File: src/rtl/wall_gen_pkg.sv
// Shared types and constants for the wall-height generator: FSM states and
// maximal-length LFSR tap masks for widths 3..16.
package wall_gen_pkg;

    typedef enum logic [1:0] {
        SHIFT,
        MAP,
        HOLD
    } wall_state_e;

    // Fibonacci masks: bit k-1 set for each x^k term, feedback = ^(lfsr & mask).
    function automatic logic [15:0] lfsr_taps(input int unsigned width);
        logic [15:0] m;
        case (width)
            3:       m = 16'h0006;
            4:       m = 16'h000C;
            5:       m = 16'h0014;
            6:       m = 16'h0030;
            7:       m = 16'h0060;
            8:       m = 16'h00B8;
            9:       m = 16'h0110;
            10:      m = 16'h0240;
            11:      m = 16'h0500;
            12:      m = 16'h0829;
            13:      m = 16'h100D;
            14:      m = 16'h2015;
            15:      m = 16'h6000;
            16:      m = 16'hD008;
            default: m = 16'h0000;
        endcase
        return m;
    endfunction

endpackage

File: src/rtl/wall_height_lfsr_gen_lfsr_core.sv
// Fibonacci LFSR register with synchronous load and an all-zero recovery guard.
module lfsr_core #(
    parameter int unsigned    W        = 8,
    parameter logic [W-1:0]   TAP_MASK = '0,
    parameter logic [W-1:0]   SEED_VAL = 1
) (
    input  logic         clk,
    input  logic         reset,
    input  logic         load,
    input  logic [W-1:0] load_val,
    input  logic         shift_en,
    output logic [W-1:0] state
);

    logic [W-1:0] lfsr_q, lfsr_d;

    always_comb begin
        lfsr_d = lfsr_q;
        if (load) begin
            lfsr_d = load_val;
        end else if (shift_en) begin
            // All-zero is a fixed point of XOR feedback; restart from the seed.
            if (lfsr_q == '0) begin
                lfsr_d = SEED_VAL;
            end else begin
                lfsr_d = {lfsr_q[W-2:0], ^(lfsr_q & TAP_MASK)};
            end
        end
    end

    always_ff @(posedge clk) begin
        if (reset) begin
            lfsr_q <= SEED_VAL;
        end else begin
            lfsr_q <= lfsr_d;
        end
    end

    assign state = lfsr_q;

endmodule

File: src/rtl/wall_height_lfsr_gen.sv
// Pseudo-random wall height source: LFSR stepped STEPS times per sample, mapped
// into [MIN_H, MAX_H], optionally slew-limited, delivered over valid/ready.
module wall_height_lfsr_gen
    import wall_gen_pkg::*;
#(
    parameter int unsigned LFSR_W    = 8,
    parameter int unsigned STEPS     = LFSR_W,
    parameter int unsigned SEED      = 1,
    parameter int unsigned OUT_W     = 8,
    parameter int unsigned MIN_H     = 0,
    parameter int unsigned MAX_H     = 90,
    parameter int unsigned MAX_DELTA = 0
) (
    input  logic              clk,
    input  logic              reset,
    input  logic              seed_load,
    input  logic [LFSR_W-1:0] seed_in,
    input  logic              out_ready,
    output logic              out_valid,
    output logic [OUT_W-1:0]  height
);

    localparam logic [LFSR_W-1:0] TAP_MASK  = LFSR_W'(lfsr_taps(LFSR_W));
    localparam logic [LFSR_W-1:0] SEED_V    = LFSR_W'(SEED);
    localparam int unsigned       SPAN      = MAX_H - MIN_H + 1;
    localparam int unsigned       PW        = LFSR_W + OUT_W + 1;
    localparam logic [7:0]        LAST_STEP = 8'(STEPS - 1);

    if (LFSR_W < 3 || LFSR_W > 16) begin : g_bad_width
        $error("LFSR_W must be in 3..16");
    end
    if (STEPS < 1 || STEPS > 255) begin : g_bad_steps
        $error("STEPS must be in 1..255");
    end
    if (SEED == 0 || SEED >= (1 << LFSR_W)) begin : g_bad_seed
        $error("SEED must be nonzero and fit in LFSR_W bits");
    end
    if (MIN_H > MAX_H || MAX_H >= (1 << OUT_W)) begin : g_bad_range
        $error("require MIN_H <= MAX_H < 2**OUT_W");
    end

    wall_state_e       state_q, state_d;
    logic [7:0]        step_q, step_d;
    logic [OUT_W-1:0]  height_q, height_d;
    logic [OUT_W-1:0]  prev_q, prev_d;
    logic              first_q, first_d;

    logic [LFSR_W-1:0] lfsr;
    logic [LFSR_W-1:0] load_val;
    logic [PW-1:0]     prod;
    int                raw_i;
    int                lim_i;
    logic [OUT_W-1:0]  map_h;

    assign load_val = (seed_in == '0) ? SEED_V : seed_in;

    lfsr_core #(
        .W        (LFSR_W),
        .TAP_MASK (TAP_MASK),
        .SEED_VAL (SEED_V)
    ) u_lfsr (
        .clk      (clk),
        .reset    (reset),
        .load     (seed_load),
        .load_val (load_val),
        .shift_en (state_q == SHIFT),
        .state    (lfsr)
    );

    always_comb begin
        prod  = PW'(lfsr) * PW'(SPAN);
        raw_i = int'(MIN_H) + int'(prod >> LFSR_W);
        lim_i = raw_i;
        // Signed window around prev so prev - MAX_DELTA cannot wrap below zero.
        if (MAX_DELTA != 0 && !first_q) begin
            if (lim_i < int'(prev_q) - int'(MAX_DELTA)) lim_i = int'(prev_q) - int'(MAX_DELTA);
            if (lim_i > int'(prev_q) + int'(MAX_DELTA)) lim_i = int'(prev_q) + int'(MAX_DELTA);
            if (lim_i < int'(MIN_H)) lim_i = int'(MIN_H);
            if (lim_i > int'(MAX_H)) lim_i = int'(MAX_H);
        end
        map_h = OUT_W'(lim_i);
    end

    always_comb begin
        state_d  = state_q;
        step_d   = step_q;
        height_d = height_q;
        prev_d   = prev_q;
        first_d  = first_q;
        case (state_q)
            SHIFT: begin
                if (step_q == LAST_STEP) begin
                    step_d  = '0;
                    state_d = MAP;
                end else begin
                    step_d = step_q + 8'd1;
                end
            end
            MAP: begin
                height_d = map_h;
                prev_d   = map_h;
                first_d  = 1'b0;
                state_d  = HOLD;
            end
            HOLD: begin
                if (out_ready) state_d = SHIFT;
            end
            default: state_d = SHIFT;
        endcase
        if (seed_load) begin
            state_d = SHIFT;
            step_d  = '0;
            first_d = 1'b1;
        end
    end

    always_ff @(posedge clk) begin
        if (reset) begin
            state_q  <= SHIFT;
            step_q   <= '0;
            height_q <= OUT_W'(MIN_H);
            prev_q   <= OUT_W'(MIN_H);
            first_q  <= 1'b1;
        end else begin
            state_q  <= state_d;
            step_q   <= step_d;
            height_q <= height_d;
            prev_q   <= prev_d;
            first_q  <= first_d;
        end
    end

    assign out_valid = (state_q == HOLD);
    assign height    = height_q;

endmodule
File: config.mk
export PLATFORM = ihp-sg13g2
export DESIGN_NAME = wall_height_lfsr_gen
export DESIGN_NICKNAME = d
export VERILOG_FILES = /design/src/rtl/wall_gen_pkg.sv /design/src/rtl/wall_height_lfsr_gen_lfsr_core.sv /design/src/rtl/wall_height_lfsr_gen.sv
export SDC_FILE = /design/constraint.sdc
export NUM_CORES = 1
export LEC_CHECK = 0
export ABC_CLOCK_PERIOD_IN_PS = 2600
export BUFFER_PORTS_ARGS = -buffer_cell sg13g2_buf_2
export CAP_MARGIN = 10
export CORE_UTILIZATION = 60
export CTS_BUF_LIST = sg13g2_buf_16
export CTS_CLUSTER_DIAMETER = 30
export DETAILED_ROUTE_END_ITERATION = 12
export GPL_ROUTABILITY_DRIVEN = 0
export PLACE_DENSITY = 0.79
export SETUP_SLACK_MARGIN = 0.15
export SYNTH_ARGS = -nofsm -noshare
export SYNTH_HDL_FRONTEND = slang
export SYNTH_HIERARCHICAL = 1
export SYNTH_SLANG_ARGS = --single-unit
File: constraint.sdc
create_clock -name clk -period 2.6 [get_ports clk]
set_clock_uncertainty 0.2 [all_clocks]
set_input_delay 0.52 -clock clk [delete_from_list [all_inputs] [get_ports clk]]
set_output_delay 0.52 -clock clk [all_outputs]
set_load 0.05 [all_outputs]
Word level (Yosys, flattened, before mapping)
Cells that the tools add are included.
W data, S select, Z words.

word-level totals
  bits in registers = 25
  logic and storage cells = 26

cells by class
  equal/unequal tests = 5
  $add $sub $neg = 1
  multiplexer cells = 8
  reduce and logical (&&, ||, !) cells = 7
  multiply operators = 1

operator list
  kind                    count
  $mux W8                 5
  $logic_not A8 Y1        2
  $mul A8 B7 Y15 const B  1
  $add A8 B1 Y8 const B   1
  $eq A8 B3 Y1 const B    1
  $reduce_xor A8 Y1       1
  $pmux W2 S3             1
  $mux W2                 2
  $ne A2 B2 Y1 const B    2
  $eq A2 B1 Y1 const B    1
  $eq A2 B2 Y1 const B    1
  $logic_not A2 Y1        1
  $reduce_and A2 Y1       1
  $reduce_bool A2 Y1      1
  $reduce_or A2 Y1        1

Logic depth before layout (Yosys ltp)
Gate-level depths: netlist (run 1).

  depth after elaboration = 4
  depth in mapped cells = 15
  depth with buffers taken out = 11

Cells and area by module
The synthesis (run 1) kept the hierarchy.

by module, submodules not included
  module                cells an instance  area each (um2)  seq. area each (um2)  times used
  wall_height_lfsr_gen  446                5263.0           832.8                 1
  lfsr_core             52                 905.3            391.9                 1

Least setup slack after synthesis (run 1)
OpenSTA, ideal clock, no wires.

  path kind = register -> register
  start point = register u_lfsr.lfsr_q[7], in the netlist u_lfsr/state[7]
  end point = register height_q[6], in the netlist height[6]
  data required time = 2.275 ns
  setup time = 0.125 ns
  stages on the path, launching flop included = 13
  path slack = 0.513 ns
  arrival = 1.761 ns
  buffers on the path = 1
  cells stage by stage = dfrbpq_1 -> buf_8 -> xnor2_1 -> xnor2_1 -> mux2_1 -> a22oi_1 -> nand2_1 -> xnor2_1 -> nand2b_1 -> a221oi_1 -> nor3_2 -> a221oi_1 -> nor3_1

between the ends
  longest elaborated chain between the ends = 1

ends and longest elaborated chain
  element                 line                                  RTL
  from (decl)             wall_height_lfsr_gen_lfsr_core.sv:15  logic [W-1:0] lfsr_q, lfsr_d;
  from (signal assigned)  wall_height_lfsr_gen_lfsr_core.sv:35  lfsr_q <= lfsr_d;
  $mul A8 B7 Y15          wall_height_lfsr_gen.sv:71            prod = PW'(lfsr) * PW'(SPAN);
  to (signal assigned)    wall_height_lfsr_gen.sv:121           height_q <= OUT_W'(MIN_H);
  to (signal assigned)    wall_height_lfsr_gen.sv:127           height_q <= height_d;
  to (decl)               wall_height_lfsr_gen.sv:44            logic [OUT_W-1:0] height_q, height_d;

No other way between the ends.
A chain may end at the register's enable or synchronous reset.

Worst setup path after layout (run 1)
  start point = register u_lfsr.lfsr_q[5], in the netlist u_lfsr/state[5]
  end point = register height_q[6], in the netlist height[6]

Same word-level chain as after synthesis.

==> results by group, run 1 <==
Outcome
  – Status: completed

Yosys
  – Synth warnings: 4
  – Simple logic cell fraction of the synthesized area: 34.33%
  – FF+latch count, synth: 25
  – Mapped Area: 6169 um^2
  – Cells after Synth: 498
  – Ys flop type: dfrbpq_1
  – Largest family of logic cells by synthesized area: simple AND/OR/NAND/NOR gates
  – Library cells used by synthesis: 38
  – Avg Synthesized Cell Area: 12.39 um^2
  – Post-synthesis sequential area ratio: 19.85%
  – Compound-gate portion of the synthesized area: 20.90%
  – Post-synthesis mux area share: 4.442%
  – Post-synthesis xor/xnor area fraction: 9.413%

Pwr
  – VDD IR max: 5.435 mV
  – Leak pwr: 220.5 nW
  – P per Cell Area: 219.9 nW/um^2

Route
  – Pre-antenna DRT Iters: 5
  – DR WL/cell: 21.67 um
  – DR vias/cell: 6.490
  – Number of nets still failing antenna checks after routing: 0
  – Routed vias: 3,894
  – Starting DRT DRC Count: 376
  – Drt total wl: 13.00 mm
  – # DRC: 0

Floorplanning
  – Total die area: 18,610 um^2
  – Row count: 26
  – Die width: 136.4 um
  – Die height: 136.4 um
  – IO Pins: 21
  – Tap cells: 0
  – Initial Utilization: 62.27%
  – CORE AREA: 9907 um^2

Global route
  – Metal3 usage: 12.88%
  – Routing usage on Metal4: 0.8401%
  – Vias in the first global route: 3,562
  – All-Layer GR Usage: 9.490%
  – Global route total overflow: 0
  – First-pass GRT wire length: 20.93 mm
  – Initial antenna violation count: 0
  – Largest net degree at the start of global routing: 9
  – Metal2 Usage GRT: 25.92%
  – GR peak layer: Metal2

Timing
  – Max-fanout violation count: 0
  – Final Setup Violations: 0
  – Worst-Margin Slew: 0.3102 ns
  – Fin. max-slew vios: 0
  – Setup repair after global routing missed its margin: false
  – Final min period: 2.298 ns
  – Fmax: 435.2 MHz
  – Setup TNS: 0 ns
  – Slew HR: 87.63%
  – Hold Fails Final Rpt: 0
  – Final worst-path cycle share: 88.38%

Finish
  – Layout area overhead: 13.38%
  – Final Net Count: 611
  – Share of layout cells above drive strength 1: 11.17%
  – Finished Cell Area: 6995 um^2
  – Ant. Diodes: 0

Clocking
  – CTS tree: built
  – Clock root buffer: buf_16
  – Max H-tree Level: 2
  – Worst skew pair latency: 0.14 ns
  – CTS buffer count: 5
  – CTS Sinks: 25
  – Clk buf depth: 2
  – Clk slew on worst S/H paths: 0.02 ns
  – CTS Hold Bufs: 0

Placement
  – Placed Area: 6372 um^2
  – Post-DP HPWL: 9.807 mm
  – Port Buffer Count: 19

Flow run
  – Max Cap Viol: 0

Worst hold path
  – Worst Hold Class: register to register

Critical path
  – Critical path data required time: 2.40 ns
  – Max Fanout on Critical Path: 8
  – Worst setup EP type: register
  – Startpoint type of the worst setup path: register
  – Critical setup path kind: register to register
  – CP arrival: 2.10 ns
-- cells by family (layout without fill, tap and decap cells) --
kind of cell              after synthesis  after routing
buffers and inverters                  58            137
xor gates and xnor gates               40             40
DFF                                    25             25
other                                   3             26
and+or+nand+nor                       237            237
muxes                                  14             14
AOI/OAI and AO/OA                     121            121
-- path summary, 6_finish.rpt --
path | from | to | slack (ns) | cells after the start
setup / recovery | u_lfsr/state[5] | height[6] | 0.30 | 14
hold / removal | height[1] | height[1] | 0.1 | 2
setup reg to reg | u_lfsr/state[5] | height[6] | 0.30 | 14
hold reg to reg | height[1] | height[1] | 0.1 | 2
-- synthesized netlist by cell type (17+ instances only) --
master | number | share of area, %
buf_1 | 17 | 2.0
a221oi_1 | 20 | 4.7
o21ai_1 | 36 | 5.3
nor3_1 | 26 | 3.8
dfrbpq_1 | 25 | 20
nor2b_1 | 31 | 4.6
a21oi_1 | 35 | 5.1
nor2_1 | 52 | 6.1
nand2_1 | 32 | 3.8
nand2b_1 | 19 | 2.8
xnor2_1 | 25 | 5.9
-- registers in the layout, summed over array words and instances, names as in the netlist --
signal        count
state_q           2
u_lfsr/state      8
step_q            8
height            7
-- final cells by class --
class | count | area, um^2
Clock inverter | 3 | 16.33
Tie cell | 26 | 188.7
Sequential cell | 25 | 1232
Fill cell | 494 | 2912
Inverter | 14 | 83.46
Multi-Input combinational cell | 412 | 4295
Clock buffer | 5 | 226.8
Timing Repair Buffer | 115 | 952.6
-- per-stage QoR --
| stage | cells | utilization (%) | worst slack [ns] | hold WS, ns | total power, mW |
|---|---|---|---|---|---|
| after CTS | 569 | 67.31 | 0.1603 | 0.1040 | 1.479 |
| final | 600 | 70.60 | 0.3022 | 0.09863 | 1.538 |
| after floorplan | 521 | - | 0.5134 | 0.1078 | 0.9763 |
| after global placement | 556 | 64.32 | 0.2213 | 0.09191 | 1.042 |
| after detailed placement | 556 | 64.32 | 0.08240 | 0.09563 | 1.056 |
| after global routing | 600 | 70.60 | 0.1201 | 0.1161 | 1.614 |
-- timing repair --
| action | 4_1_cts | 5_1_grt |
|---|---|---|
| endpoints found under the setup margin | 3 | 7 |
| setup buffers | 5 | 31 |
| endpoints found under the hold margin | 0 | 0 |
| resized for setup | 2 | 30 |
| pin swaps | 2 | 28 |
-- critical path: stages (launching register included) --
cell and delay [ns]:
dfrbpq_2 0.23, buf_4 0.14, buf_4 0.12, xor2_1 0.16, xnor2_1 0.15, mux2_1 0.20
and2_1 0.09, o21ai_1 0.14, nor3_1 0.07, a221oi_1 0.10, a221oi_1 0.11, buf_2 0.11
nor3_2 0.10, a221oi_1 0.10, nor3_1 0.13
-- layout by cell type, fill, tap and decap left out, types with 19 or more instances in the layout --
cell / instances
a21oi_1: 33
xnor2_1: 25
nor2b_1: 30
buf_2: 36
nand2_1: 30
nor2_1: 52
nor3_1: 26
o21ai_1: 36
nand2b_1: 19
dfrbpq_1: 21
tiehi: 25
buf_1: 73
a221oi_1: 20
-- report_power, final --
group	internal [mW]	switching [mW]
Clock	0.284	0.123
Combinational	0.255	0.330
Sequential	0.534	0.0121
Total	1.07	0.465
-- routing by layer --
| layer | wire [um] | vias to the layer above |
|---|---|---|
| Metal5 | 32 | - |
| Metal4 | 1285 | 3 |
| Metal3 | 4959 | 236 |
| Metal2 | 6725 | 1712 |
| Metal1 | - | 1943 |
(Power assumes the default switching activity.)
==> inputs of run 2 (changes only) <==
CELL_PAD_IN_SITES_DETAIL_PLACEMENT = 0   (was not set)
CELL_PAD_IN_SITES_GLOBAL_PLACEMENT = 1   (was not set)
CORE_UTILIZATION = 49   (was 60)
PLACE_DENSITY = not set   (was 0.79)
PLACE_DENSITY_LB_ADDON = 0.1   (was not set)
==> run 2 against run 1 <==
Register-to-register slack lost 0.10 ns. Core utilization down 14 points. Flip-flop and latch count unchanged. Non-clock buffer count decreased by 4. Fmax down 4.3%. Sequential power about the same. Final cell count fell by 0.67%. Worst setup slack lost 0.10 ns. Critical path type unchanged.
==> results by group, run 2 (synthesis results as in run 1) <==
Placement
  – Post-DP HPWL: 10.24 mm (+4.4%)
  – Placed cells: 562 (+1.1%)
  – Port Buffer Count: 19 (unchanged)
  – Place WS: 0.1503 ns (+0.06788 ns)

Clocking
  – Clk slew on worst S/H paths: 0.02 ns (about the same)
  – CTS tree: built
  – CTS Sinks: 25 (unchanged)
  – Worst skew pair latency: 0.14 ns (about the same)
  – Clock root buffer: buf_16
  – Clk buf depth: 2 (unchanged)
  – CTS buffer count: 5 (unchanged)
  – CTS Hold Bufs: 0 (unchanged)
  – Max H-tree Level: 2 (unchanged)

Global route
  – First-pass GRT wire length: 21.21 mm (+1.3%)
  – Vias in the first global route: 3,571 (+0.25%)
  – Global route total overflow: 0 (unchanged)
  – Largest net degree at the start of global routing: 9 (unchanged)
  – All-Layer GR Usage: 8.085% (-1.4 points)
  – Initial antenna violation count: 0 (unchanged)

Critical path
  – R2R setup slack: 0.20 ns (-0.10 ns)
  – Critical setup path kind: register to register
  – Worst path max stage delay: 0.22 ns (about the same)
  – Worst-path cell chain: buf_8 -> buf_1 -> buf_1 -> xnor2_1 -> mux2_1 -> and2_1 -> o21ai_1 -> buf_1 -> nor3_1 -> a221oi_1 -> a221oi_1 -> buf_2 -> nor3_2 -> a221oi_1 -> nor3_1
  – Startpoint type of the worst setup path: register
  – Slowest-stage cell, CP: dfrbpq_1
  – Reg2reg start: u_lfsr/state[0]
  – Worst setup EP type: register
  – Max Fanout on Critical Path: 7 (-1)
  – CP arrival: 2.20 ns (+0.10 ns)
  – Critical path data required time: 2.40 ns (about the same)
  – Crit path launch: u_lfsr/state[0]

Route
  – Number of nets still failing antenna checks after routing: 0 (unchanged)
  – Top routing layer used: Metal5
  – Metal2 wire length: 6.781 mm (+0.83%)
  – Drt total wl: 12.93 mm (-0.58%)
  – DR WL/cell: 21.69 um (about the same)
  – # DRC: 0 (unchanged)
  – Routed Metal4 length: 674 um (-48%)
  – DR vias/cell: 6.342 (-2.3%)
  – Pre-antenna DRT Iters: 5 (unchanged)
  – Starting DRT DRC Count: 253 (-33%)
  – Routed vias: 3,780 (-2.9%)
  – Metal3 Wirelength: 5.469 mm (+10%)

Timing
  – Hold Fails Final Rpt: 0 (unchanged)
  – Worst-Margin Slew: 0.3302 ns (+0.02005 ns)
  – WHS: 0.1044 ns (+0.005816 ns)
  – Max-fanout violation count: 0 (unchanged)
  – Setup repair after global routing missed its margin: false
  – Setup TNS: 0 ns (unchanged)
  – Final min period: 2.400 ns (+0.1023 ns)
  – Slew HR: 86.83% (-0.80 points)
  – Final worst-path cycle share: 92.31% (+3.9 points)
  – Fin. max-slew vios: 0 (unchanged)
  – Final Setup Violations: 0 (unchanged)
  – Final worst slack: 0.1999 ns (-0.1023 ns)
  – Fmax: 416.7 MHz (-4.3%)

Finish
  – FF+latch area: 1230 um^2 (-0.15%)
  – Fillers: 736 (+49%)
  – Share of layout cells above drive strength 1: 11.41% (+0.24 points)
  – Fin cells: 596 (-0.67%)
  – Commonest cells after routing, fill and taps aside: buf_1 (67), nor2_1 (52), buf_2 (39)
  – Ant. Diodes: 0 (unchanged)
  – Multi-input gate area: 4293 um^2 (about the same)
  – Final Net Count: 607 (-0.65%)
  – Commonest non-fill, non-tap cell in the layout: buf_1
  – Layout area overhead: 12.79%

Flow run
  – Max Cap Viol: 0 (unchanged)

Pwr
  – Sw Share: 30.18% (-0.047 points)
  – Comb pwr share: 38.0% (about the same)
  – VDD IR max: 2.982 mV (-45%)
  – Cell internal pwr: 1.074 mW (about the same)
  – P per Cell Area: 221.0 nW/um^2 (+0.52%)
  – Sw power: 464.1 uW (-0.16%)
  – Clk pwr share: 26.6% (+0.2 points)
  – Reg power frac: 35.4% (about the same)
  – Leak pwr: 359.0 nW (+63%)

Floorplanning
  – Die width: 147.2 um (+7.9%)
  – Row count: 29 (+12%)
  – CORE AREA: 12,260 um^2 (+24%)
  – IO Pins: 21 (unchanged)
  – Total die area: 21,670 um^2 (+16%)
  – Die height: 147.2 um (+7.9%)
  – Tap cells: 0 (unchanged)
  – Initial Utilization: 50.32% (-12 points)

Outcome
  – Status: completed

Worst hold path
  – Worst Hold Class: register to register
  – Hold Crit Start: height[1]
-- run 2: cell types whose count changed in the layout (fill, tap and decap cells not counted), sizes merged --
cell | before | now
buf | 120 | 116
-- run 2: cell type report --
class	count	share of cell area [%]
flip-flops and latches	25	17.68
inverters	14	1.173
tie cells	26	2.712
repair buffers	111	13.25
clock inverters	3	0.2347
multi-input cells	412	61.69
clock buffers	5	3.259
-- run 2: final timing paths --
path	cells past startpoint	to
max reg2reg	15	height[6]
max	15	height[6]
min reg2reg	2	height[1]
min	2	height[1]
-- run 2: metrics by stage --
stage               util [%]  instance area (um^2)  power [mW]
floorplan                  -                  6336      0.9763
global placement       52.58                  6447       1.064
detailed placement     52.58                  6447       1.069
CTS                    54.62                  6697       1.488
global route           56.76                  6958       1.626
finish                 56.76                  6958       1.538
-- run 2: power by group through the flow --
| stage | Clock, mW | Sequential [mW] | Combinational [mW] |
|---|---|---|---|
| after CTS | 0.418 | 0.543 | 0.527 |
| after global routing | 0.435 | 0.546 | 0.645 |
| after detailed placement | 0 | 0.547 | 0.523 |
| after floorplan | 0 | 0.544 | 0.432 |
| after global placement | 0 | 0.546 | 0.518 |
| final | 0.409 | 0.544 | 0.585 |
-- run 2: per-layer routing --
| metal | global-route usage (%) | vias up |
|---|---|---|
| Metal2 | 21.32 | 1709 |
| Metal3 | 12.12 | 143 |
| Metal1 | - | 1926 |
| Metal5 | 0 | - |
| Metal4 | 0 | 2 |
-- run 2: worst max-delay path: cells and delay by family (launching register included) --
| kind | cells | cell delay [ns] |
|---|---|---|
| and+or+nand+nor | 4 | 0.34 |
| muxes | 1 | 0.21 |
| xor gates and xnor gates | 1 | 0.13 |
| AOI/OAI and AO/OA | 4 | 0.52 |
| buffers and inverters | 5 | 0.64 |
| DFF | 1 | 0.22 |
-- run 2: what timing repair did --
action                     in CTS  in global routing
setup buffers                   0                 26
hold endpoints to repair        0                  0
gates resized for setup         1                 21
pin swaps                       0                 18
setup endpoints to repair       1                  6
==> inputs of run 3 (changes only) <==
CELL_PAD_IN_SITES_GLOBAL_PLACEMENT = 2   (was 1)
CORE_UTILIZATION = 40   (was 49)
==> run 3 against run 2 <==
Via count decreased by 4.7%. Core utilization fell by 9.9 points. Combinational power shrank 1%. First-iteration DRC count up 0.40%. Clock power hardly changed. Die area grew 17%.
==> results by group, run 3 (synthesis results as in run 1) <==
Floorplanning
  – Row count: 32 (+10%)
  – Die width: 159.2 um (+8.1%)
  – Die height: 159.2 um (+8.1%)
  – CORE AREA: 14,980 um^2 (+22%)
  – Tap cells: 0 (unchanged)
  – Total die area: 25,340 um^2 (+17%)
  – Initial Utilization: 41.18% (-9.1 points)
  – IO Pins: 21 (unchanged)

Finish
  – Fillers: 957 (+30%)
  – Layout area overhead: 13.85%
  – Ant. Diodes: 0 (unchanged)
  – FF+latch area: 1236 um^2 (+0.44%)
  – Multi-input gate area: 4316 um^2 (+0.55%)
  – Fin cells: 595 (-0.17%)
  – Commonest non-fill, non-tap cell in the layout: buf_1
  – Finished Cell Area: 7024 um^2 (+0.94%)
  – Fin util: 46.89% (-9.9 points)
  – Final Net Count: 606 (-0.16%)
  – Commonest cells after routing, fill and taps aside: buf_1 (68), nor2_1 (52), o21ai_1 (36)
  – Share of layout cells above drive strength 1: 12.27% (+0.86 points)

Global route
  – Vias in the first global route: 3,511 (-1.7%)
  – First-pass GRT wire length: 21.55 mm (+1.6%)
  – Global route total overflow: 0 (unchanged)
  – Largest net degree at the start of global routing: 9 (unchanged)
  – Initial antenna violation count: 0 (unchanged)
  – All-Layer GR Usage: 6.983% (-1.1 points)

Placement
  – Post-DP HPWL: 10.38 mm (+1.4%)
  – Port Buffer Count: 19 (unchanged)
  – Placed Area: 6430 um^2 (-0.25%)
  – Placed cells: 563 (+0.18%)
  – Place WS: 0.1388 ns (-0.01145 ns)

Timing
  – Fin. max-slew vios: 0 (unchanged)
  – Final min period: 2.292 ns (-0.1076 ns)
  – Setup repair after global routing missed its margin: true
  – Setup TNS: 0 ns (unchanged)
  – Final Setup Violations: 0 (unchanged)
  – WHS: 0.09457 ns (-0.009867 ns)
  – Max-fanout violation count: 0 (unchanged)
  – Final worst-path cycle share: 88.17% (-4.1 points)
  – Worst-Margin Slew: 0.2650 ns (-0.06520 ns)
  – Hold Fails Final Rpt: 0 (unchanged)
  – Slew HR: 89.43% (+2.6 points)
  – Fmax: 436.2 MHz (+4.7%)
  – Final worst slack: 0.3075 ns (+0.1076 ns)

Critical path
  – CP endpoint: height[6]
  – Max Fanout on Critical Path: 8 (+1)
  – Worst setup EP type: register
  – R2R setup slack: 0.31 ns (+0.11 ns)
  – Critical path data required time: 2.41 ns (about the same)
  – Critical setup path kind: register to register
  – Crit path launch: u_lfsr/state[2]
  – Startpoint type of the worst setup path: register
  – Worst R2R End: height[6]
  – R2r worst-path depth: 14 (-1)
  – CP arrival: 2.11 ns (-0.09 ns)
  – Reg2reg start: u_lfsr/state[2]

Clocking
  – CTS Hold Bufs: 0 (unchanged)
  – CTS Sinks: 25 (unchanged)
  – Max H-tree Level: 2 (unchanged)
  – CTS tree: built
  – Worst skew pair latency: 0.14 ns (about the same)
  – Clk buf depth: 2 (unchanged)
  – Clock root buffer: buf_16
  – Clk slew on worst S/H paths: 0.02 ns (about the same)
  – CTS buffer count: 5 (unchanged)

Route
  – DR vias/cell: 6.055 (-4.5%)
  – Number of nets still failing antenna checks after routing: 0 (unchanged)
  – Starting DRT DRC Count: 254 (+0.40%)
  – DR WL/cell: 21.84 um (+0.69%)
  – # DRC: 0 (unchanged)
  – Pre-antenna DRT Iters: 4 (-1)
  – Drt total wl: 13.00 mm (+0.53%)
  – Routed vias: 3,603 (-4.7%)

Pwr
  – Clk pwr share: 26.5% (about the same)
  – Sw Share: 29.97% (-0.21 points)
  – Comb pwr share: 37.8% (-0.2 points)
  – Cell internal pwr: 1.074 mW (about the same)
  – P per Cell Area: 218.4 nW/um^2 (-1.2%)
  – Pwr Total: 1.534 mW (-0.24%)
  – Leak pwr: 522.8 nW (+46%)
  – VDD IR max: 1.703 mV (-43%)
  – Reg power frac: 35.7% (+0.3 points)
  – Sw power: 459.7 uW (-0.94%)

Worst hold path
  – WHS Path Cells: 2 (unchanged)
  – Worst Hold Class: register to register

Flow run
  – Max Cap Viol: 0 (unchanged)

Outcome
  – Status: completed
-- run 3: cell types whose count changed in the layout (fill, tap and decap cells not counted), moves of 3 or more --
cell	before	now
buf_8	1	4
dfrbpq_1	22	19
buf_2	39	34
dfrbpq_2	3	6
-- run 3: timing repair --
action / 4_1_cts / 5_1_grt
setup endpoints to repair: 2 / 7
setup buffers: 2 / 22
gates resized for setup: 1 / 40
pin swaps: 1 / 23
-- run 3: layout make-up --
type | count | share of cell area (%)
Clock buffer | 5 | 3.229
Clock inverter | 3 | 0.2325
Inverter | 14 | 1.214
Multi-Input combinational cell | 412 | 61.46
Sequential cell | 25 | 17.59
Tie cell | 26 | 2.687
Timing Repair Buffer | 110 | 13.59
-- run 3: power by group through the flow --
stage	clock network (mW)	registers, mW	logic [mW]
CTS	0.417	0.543	0.533
floorplan	0	0.544	0.432
finish	0.407	0.548	0.579
global placement	0	0.547	0.522
detailed placement	0	0.547	0.523
global route	0.438	0.549	0.648
-- run 3: how the worst min path moves through the flow --
| stage | start | to |
|---|---|---|
| final | height[1] | height[1] |
| after global routing | height[1] | height[1] |
| after CTS | height[1] | height[1] |
| after detailed placement | height[1] | height[1] |
| after global placement | height[1] | height[1] |
| after floorplan | step_q[7] | step_q[7] |
-- run 3: critical path, stage by stage, from the launching register on --
cell,delay (ns)
dfrbpq_2,0.23
buf_2,0.15
buf_1,0.14
xor2_1,0.14
a21o_2,0.15
a21o_1,0.11
nand4_1,0.17
and3_1,0.15
nor3_1,0.11
a221oi_1,0.07
a221oi_1,0.17
buf_2,0.12
nor3_2,0.04
a221oi_1,0.15
nor3_1,0.07
-- run 3: layer usage --
layer / wire length [um] / GRT usage [%] / share of wire [%] / vias up
Metal5: 10 / 0 / 0.077 / -
Metal4: 383 / 0.03553 / 2.9 / 3
Metal3: 5578 / 10.63 / 43 / 63
Metal2: 7023 / 18.17 / 54 / 1607
Metal1: - / - / - / 1930
